==> src/rtl/fb_ram_port_arb_if.sv <==
// Bus bundle between the frame-buffer RAM port arbiter, its two clients and the RAM pins.
// Handshake: a transfer happens on a rising edge where valid and ready are both high; valid never waits on ready.
interface fb_ram_port_arb_if #(
    parameter int DW = 8,
    parameter int AW = 12
) ();
    logic          wr_valid;
    logic          wr_ready;
    logic [AW-1:0] wr_addr;
    logic [DW-1:0] wr_data;

    logic          rd_req_valid;
    logic          rd_req_ready;
    logic [AW-1:0] rd_req_addr;

    logic          rd_rsp_valid;
    logic          rd_rsp_ready;
    logic [DW-1:0] rd_rsp_data;

    logic [AW-1:0] ram_addr;
    logic [DW-1:0] ram_wr;
    logic          ram_we;
    logic [DW-1:0] ram_rd;

    // Observation points: buffer occupancy, read in flight at the RAM, last grant was a read.
    logic [1:0]    dbg_count;
    logic          dbg_inflight;
    logic          dbg_last_grant_rd;

    modport slave (
        input  wr_valid, wr_addr, wr_data,
        input  rd_req_valid, rd_req_addr, rd_rsp_ready,
        input  ram_rd,
        output wr_ready, rd_req_ready, rd_rsp_valid, rd_rsp_data,
        output ram_addr, ram_wr, ram_we,
        output dbg_count, dbg_inflight, dbg_last_grant_rd
    );

    modport master (
        output wr_valid, wr_addr, wr_data,
        output rd_req_valid, rd_req_addr, rd_rsp_ready,
        output ram_rd,
        input  wr_ready, rd_req_ready, rd_rsp_valid, rd_rsp_data,
        input  ram_addr, ram_wr, ram_we,
        input  dbg_count, dbg_inflight, dbg_last_grant_rd
    );
endinterface

==> src/rtl/fb_ram_port_arb.sv <==
// Two-client (capture write / display read) arbiter owning the single-port frame-buffer RAM pins.
// Macro FB_ARB_RR_EN selects round-robin conflict resolution; undefined gives write priority.
module fb_ram_port_arb #(
    parameter int DW = 8,
    parameter int AW = 12
) (
    input  logic             clk,
    input  logic             rst_n,
    fb_ram_port_arb_if.slave bus
);

    typedef enum logic {
        GRANT_WR = 1'b0,
        GRANT_RD = 1'b1
    } grant_e;

    grant_e        last_grant_q, last_grant_d;
    logic [1:0]    count_q, count_d;
    logic          rd_ptr_q, rd_ptr_d;
    logic          wr_ptr_q, wr_ptr_d;
    logic          inflight_q, inflight_d;
    logic [DW-1:0] buf_q [2];
    logic [DW-1:0] buf_d [2];

    logic          pop;
    logic          push;
    logic [1:0]    credit_used;
    logic          rd_ok;
    logic          write_wins;
    logic          gw;
    logic          gr;
    logic [AW-1:0] ram_addr_c;
    logic [DW-1:0] ram_wr_c;

    always_comb begin
        pop  = (count_q != 2'd0) && bus.rd_rsp_ready;
        push = inflight_q;
        // Credit counts the in-flight read and is recovered by a pop in the same cycle,
        // which lets reads stream one per cycle while the consumer keeps up.
        credit_used = count_q + {1'b0, inflight_q} - {1'b0, pop};
        rd_ok       = credit_used < 2'd2;
`ifdef FB_ARB_RR_EN
        write_wins = (last_grant_q == GRANT_RD);
`else
        write_wins = 1'b1;
`endif
        gw = bus.wr_valid && (!bus.rd_req_valid || !rd_ok || write_wins);
        gr = bus.rd_req_valid && rd_ok && !gw;

        // Idle cycles drive zeros with we=0; the RAM's dummy read result is never captured.
        ram_addr_c = '0;
        ram_wr_c   = '0;
        if (gw) begin
            ram_addr_c = bus.wr_addr;
            ram_wr_c   = bus.wr_data;
        end else if (gr) begin
            ram_addr_c = bus.rd_req_addr;
        end
    end

    always_comb begin
        last_grant_d = last_grant_q;
        inflight_d   = gr;
        count_d      = count_q + {1'b0, push} - {1'b0, pop};
        rd_ptr_d     = rd_ptr_q;
        wr_ptr_d     = wr_ptr_q;
        buf_d        = buf_q;

        if (gw) begin
            last_grant_d = GRANT_WR;
        end else if (gr) begin
            last_grant_d = GRANT_RD;
        end

        // ram_rd is valid exactly one cycle after the read grant, i.e. while inflight_q is set.
        if (push) begin
            buf_d[wr_ptr_q] = bus.ram_rd;
            wr_ptr_d        = ~wr_ptr_q;
        end
        if (pop) begin
            rd_ptr_d = ~rd_ptr_q;
        end
    end

    always_ff @(posedge clk or negedge rst_n) begin
        if (!rst_n) begin
            last_grant_q <= GRANT_WR;
            count_q      <= 2'd0;
            rd_ptr_q     <= 1'b0;
            wr_ptr_q     <= 1'b0;
            inflight_q   <= 1'b0;
            for (int i = 0; i < 2; i++) begin
                buf_q[i] <= '0;
            end
        end else begin
            last_grant_q <= last_grant_d;
            count_q      <= count_d;
            rd_ptr_q     <= rd_ptr_d;
            wr_ptr_q     <= wr_ptr_d;
            inflight_q   <= inflight_d;
            for (int i = 0; i < 2; i++) begin
                buf_q[i] <= buf_d[i];
            end
        end
    end

    assign bus.wr_ready          = gw;
    assign bus.rd_req_ready      = gr;
    assign bus.rd_rsp_valid      = (count_q != 2'd0);
    assign bus.rd_rsp_data       = buf_q[rd_ptr_q];
    assign bus.ram_we            = gw;
    assign bus.ram_addr          = ram_addr_c;
    assign bus.ram_wr            = ram_wr_c;
    assign bus.dbg_count         = count_q;
    assign bus.dbg_inflight      = inflight_q;
    assign bus.dbg_last_grant_rd = (last_grant_q == GRANT_RD);

endmodule

==> src/flat_wrapper.sv <==
// flat-port wrapper written by rule: the top's interface ports become plain ports
module fb_ram_port_arb_flat 
#(
    parameter int DW = 8,
    parameter int AW = 12
)
  (clk, rst_n, bus_wr_valid, bus_wr_addr, bus_wr_data, bus_rd_req_valid, bus_rd_req_addr, bus_rd_rsp_ready, bus_ram_rd, bus_wr_ready, bus_rd_req_ready, bus_rd_rsp_valid, bus_rd_rsp_data, bus_ram_addr, bus_ram_wr, bus_ram_we, bus_dbg_count, bus_dbg_inflight, bus_dbg_last_grant_rd);
  fb_ram_port_arb_if #(.DW(DW), .AW(AW)) bus_i ();
  input  logic clk;
  input  logic rst_n;
  input wire logic [$bits(bus_i.wr_valid)-1:0] bus_wr_valid;
  input wire logic [$bits(bus_i.wr_addr)-1:0] bus_wr_addr;
  input wire logic [$bits(bus_i.wr_data)-1:0] bus_wr_data;
  input wire logic [$bits(bus_i.rd_req_valid)-1:0] bus_rd_req_valid;
  input wire logic [$bits(bus_i.rd_req_addr)-1:0] bus_rd_req_addr;
  input wire logic [$bits(bus_i.rd_rsp_ready)-1:0] bus_rd_rsp_ready;
  input wire logic [$bits(bus_i.ram_rd)-1:0] bus_ram_rd;
  output wire logic [$bits(bus_i.wr_ready)-1:0] bus_wr_ready;
  output wire logic [$bits(bus_i.rd_req_ready)-1:0] bus_rd_req_ready;
  output wire logic [$bits(bus_i.rd_rsp_valid)-1:0] bus_rd_rsp_valid;
  output wire logic [$bits(bus_i.rd_rsp_data)-1:0] bus_rd_rsp_data;
  output wire logic [$bits(bus_i.ram_addr)-1:0] bus_ram_addr;
  output wire logic [$bits(bus_i.ram_wr)-1:0] bus_ram_wr;
  output wire logic [$bits(bus_i.ram_we)-1:0] bus_ram_we;
  output wire logic [$bits(bus_i.dbg_count)-1:0] bus_dbg_count;
  output wire logic [$bits(bus_i.dbg_inflight)-1:0] bus_dbg_inflight;
  output wire logic [$bits(bus_i.dbg_last_grant_rd)-1:0] bus_dbg_last_grant_rd;
  assign bus_i.wr_valid = bus_wr_valid;
  assign bus_i.wr_addr = bus_wr_addr;
  assign bus_i.wr_data = bus_wr_data;
  assign bus_i.rd_req_valid = bus_rd_req_valid;
  assign bus_i.rd_req_addr = bus_rd_req_addr;
  assign bus_i.rd_rsp_ready = bus_rd_rsp_ready;
  assign bus_i.ram_rd = bus_ram_rd;
  assign bus_wr_ready = bus_i.wr_ready;
  assign bus_rd_req_ready = bus_i.rd_req_ready;
  assign bus_rd_rsp_valid = bus_i.rd_rsp_valid;
  assign bus_rd_rsp_data = bus_i.rd_rsp_data;
  assign bus_ram_addr = bus_i.ram_addr;
  assign bus_ram_wr = bus_i.ram_wr;
  assign bus_ram_we = bus_i.ram_we;
  assign bus_dbg_count = bus_i.dbg_count;
  assign bus_dbg_inflight = bus_i.dbg_inflight;
  assign bus_dbg_last_grant_rd = bus_i.dbg_last_grant_rd;
  fb_ram_port_arb #(.DW(DW), .AW(AW)) u_core (.clk(clk), .rst_n(rst_n), .bus(bus_i));
endmodule
==> config.mk <==
export PLATFORM = asap7
export DESIGN_NAME = fb_ram_port_arb_flat
export DESIGN_NICKNAME = d
export VERILOG_FILES = /design/src/rtl/fb_ram_port_arb_if.sv /design/src/rtl/fb_ram_port_arb.sv /design/src/flat_wrapper.sv
export SDC_FILE = /design/constraint.sdc
export NUM_CORES = 1
export LEC_CHECK = 0
export BUFFER_PORTS_ARGS = -buffer_cell BUFx2_ASAP7_75t_R
export CORE_MARGIN = 1.2
export CORE_UTILIZATION = 40
export CORNER = TC
export DETAILED_ROUTE_END_ITERATION = 16
export GPL_TIMING_DRIVEN = 0
export PLACE_DENSITY = 0.73
export SLEW_MARGIN = 0
export SYNTH_ARGS = -nofsm -noshare
export SYNTH_HDL_FRONTEND = slang
export SYNTH_SLANG_ARGS = --single-unit
export TNS_END_PERCENT = 1
==> constraint.sdc <==
# times in ps, capacitances in fF
create_clock -name clk -period 300 [get_ports clk]
set_input_delay 30 -clock clk [delete_from_list [all_inputs] [get_ports clk]]
set_output_delay 30 -clock clk [all_outputs]
set_load 3 [all_outputs]
==> results.cfg <==
[detailed_routing]
vias_per_cell = 5.56
wl_per_cell_um = 1.52
route.detailed.drc = 0
firstDrtPassIters = 2
num_vias = 1706
wl_m2_um = 154
routed_wirelength_um = 466
drt-initial-drc-count = 18
ant_nets = 0
routed-wl-m3_um = 194
wl_m4_um = 67

[clocking]
cts_sinks = 22
cts_tree = built
cts.htree.levels = 1
clk_pin_slew_ps = 37
insertion_delay_ps = 47
cts_made_buffers = 3
clk_path_buf_depth = 2
cts_root_buf = BUFx2

[placed_design]
place_area_um2 = 26.8
place_hpwl_um = 367
placedCellCount = 290
gp_congestion = 0.518
numPortBuffers = 80

[finish]
antennaDiodeCount = 0
multi_input_area_um2 = 8.35
stdcell_count = 307
register_area_um2 = 8.34
fillers = 248
drive_gt1_share_pct = 53.3
area_growth_pct = 52.5
fin_nets = 305
stdcell_area_um2 = 28.5

[setup_path]
crit_arrival_ps = 273
critPathLaunchType = flip-flop
crit_buf_inv = 2
cpLargestDelayFamily = compound AO/OA/AOI/OAI gates
crit_path_end_kind = output port
path_class = reg2out
critPathSlowestCell = DFFASRHQNx1
worstPathMaxFanout = 9
required_ps = 270
reg2reg_from = u_core.bus.dbg_count[1]
path_cells = AO21x1 -> AO221x2 -> BUFx6f -> AO32x1 -> BUFx3
r2r_slack_ps = 85
critPathMaxStageDelay_ps = 81
r2r_end = u_core.bus.dbg_last_grant_rd
ff2ff_path_depth = 5

[power]
p_per_area_nw_per_um2 = 16100
p_leak_uw = 0.0204
power.total_uw = 459
peakVddDrop_uv = 3920

[flow_run]
max_cap_viol_count = 0

[floorplan]
core_area_um2 = 43.7
die_w_um = 9.23
io_pins = 81
dieHeight_um = 9.23
num_rows = 24
initial_core_util_pct = 42.7
dieArea_um2 = 85.2

[global_route]
grt_overflow_total = 0
grt_pass1_wl_um = 769
grt.total_usage_pct = 6.84
grt_pass1_vias = 1744
grt_max_degree = 23

[yosys]
synth-warning-count = 1
synth_cell_type_count = 18
netlist_area_um2 = 18.7
synth_cells = 141
avgSynthCellArea_um2 = 0.132
ys_ff_latch = 22
synth_seq_area_share_pct = 44.7

[run_status]
status = finished, violations left
violations = setup timing

[sta]
worst_pin_slew_ps = 97.2
rsz0062_at_grt = yes
fin_crit_sh_pct = 101
holdWs_ps = 1.84
max_freq_ghz = 3.30
finalSetupViolations = 12
setup_ws_ps = -3.02
skew_ps = 3.54
max-slew-margin-rel_pct = 69.6
hold_violations = 0
slew_violations = 0
period_minus_slack_ps = 303

[worst_hold_path]
hold_class = in2async
-- sequential cells by signal (all words and copies together), names as in the netlist --
signal,cells
u_core.bus.dbg_count,2
u_core.bus.dbg_inflight,1
u_core.rd_ptr_q,1
u_core.buf_q,16
u_core.wr_ptr_q,1
u_core.bus.dbg_last_grant_rd,1
-- where the power goes --
part | switching (µW) | internal (µW)
sequential | 26.8 | 134
clock | 26.4 | 21.5
combinational | 121 | 129
-- metrics by stage --
stage / utilization, % / TNS, ps / setup WS [ps]
after floorplan: - / 0 / 64.0
after global placement: 61.3 / 0 / 39.2
after detailed placement: 61.3 / 0 / 40.0
after CTS: 64.9 / -5.68 / -1.16
after global routing: 65.1 / -138 / -12.2
final: 65.1 / -28.9 / -3.02
-- metal layers --
layer  GRT usage, %  part of all wire [%]  up-vias
M2             13.1                    33      846
M7                0                     0        -
M6                0                     0        0
M5             4.96                    11        0
M1                -                     -      678
M3             11.5                    42      134
M4             4.53                    14       48
-- area by class of cell --
class                      count  share of cell area (%)
buffer                        11                    3.33
clock buffer                   4                    1.38
tie                           22                    3.38
inverter                      22                    3.43
timing repair buffer          93                    24.9
sequential                    22                    29.3
tap                           48                    4.92
multi-input combinational     85                    29.4
-- cell usage in the layout, fill, tap and decap left out --
master and n:
TIEHIx1 22, NOR2x2 1, AO221x2 1, AO32x1 12
AND3x1 6, XOR2x2 1, BUFx3 16, AO22x2 1
INVx1 21, AND2x2 12, DFFASRHQNx1 22, NAND2x1 10
BUFx8 1, AO21x1 18, XNOR2x2 2, NOR2x1 10
INVx2 1, OA21x2 11, BUFx6f 3, BUFx2 88
-- what timing repair did --
action / in CTS / in global routing
endpoints found under the setup margin: 8 / 13
pin swaps: 6 / 0
gates cloned: 0 / 0
setup buffers: 4 / 0
endpoints found under the hold margin: 32 / 0
gates resized for setup: 12 / 2
hold buffers: 9 / 0
-- how the worst max path moves through the flow --
stage                             endpoint  slack (ps)               startpoint  depth (start not counted)
final                      bus_ram_addr[4]          -3  u_core.bus.dbg_count[1]                          5
after global routing       bus_ram_addr[6]         -12  u_core.bus.dbg_count[1]                          5
after CTS                  bus_ram_addr[2]          -1  u_core.bus.dbg_count[1]                          5
after detailed placement   bus_ram_addr[4]          40  u_core.bus.dbg_count[0]                          5
after global placement     bus_ram_addr[4]          39  u_core.bus.dbg_count[0]                          5
after floorplan           bus_ram_addr[10]          64  u_core.bus.dbg_count[0]                          4
-- logic make-up after synthesis --
kind of cell / count (synthesis) / share of synthesized area [%]
xor gates and xnor gates: 3 / 2.58
AOI/OAI and AO/OA: 43 / 23.6
buffers and inverters: 33 / 10.3
DFF: 22 / 44.7
and+or+nand+nor: 39 / 18.6
other: 1 / 0.234
-- cells in the mapped netlist --
cell,n,area [µm²]
OA21x2,11,1.12
NOR2x2,1,0.146
TIEHIx1,1,0.0437
AND3x1,6,0.525
BUFx6f,2,0.292
AO32x1,12,1.40
AO221x2,1,0.160
BUFx2,9,0.656
INVx1,21,0.919
AO22x2,1,0.146
AND2x2,12,1.05
NAND2x1,10,0.875
XOR2x2,1,0.160
XNOR2x2,2,0.321
INVx2,1,0.0583
DFFASRHQNx1,22,8.34
AO21x1,18,1.57
NOR2x1,10,0.875
-- worst register-to-register path: cells and delay by family (launching register included) --
kind,cells,stage delay [ps]
DFF,1,81
AOI/OAI and AO/OA,3,94
buffers and inverters,2,42
No activity file was read; power rests on OpenSTA's default activity.
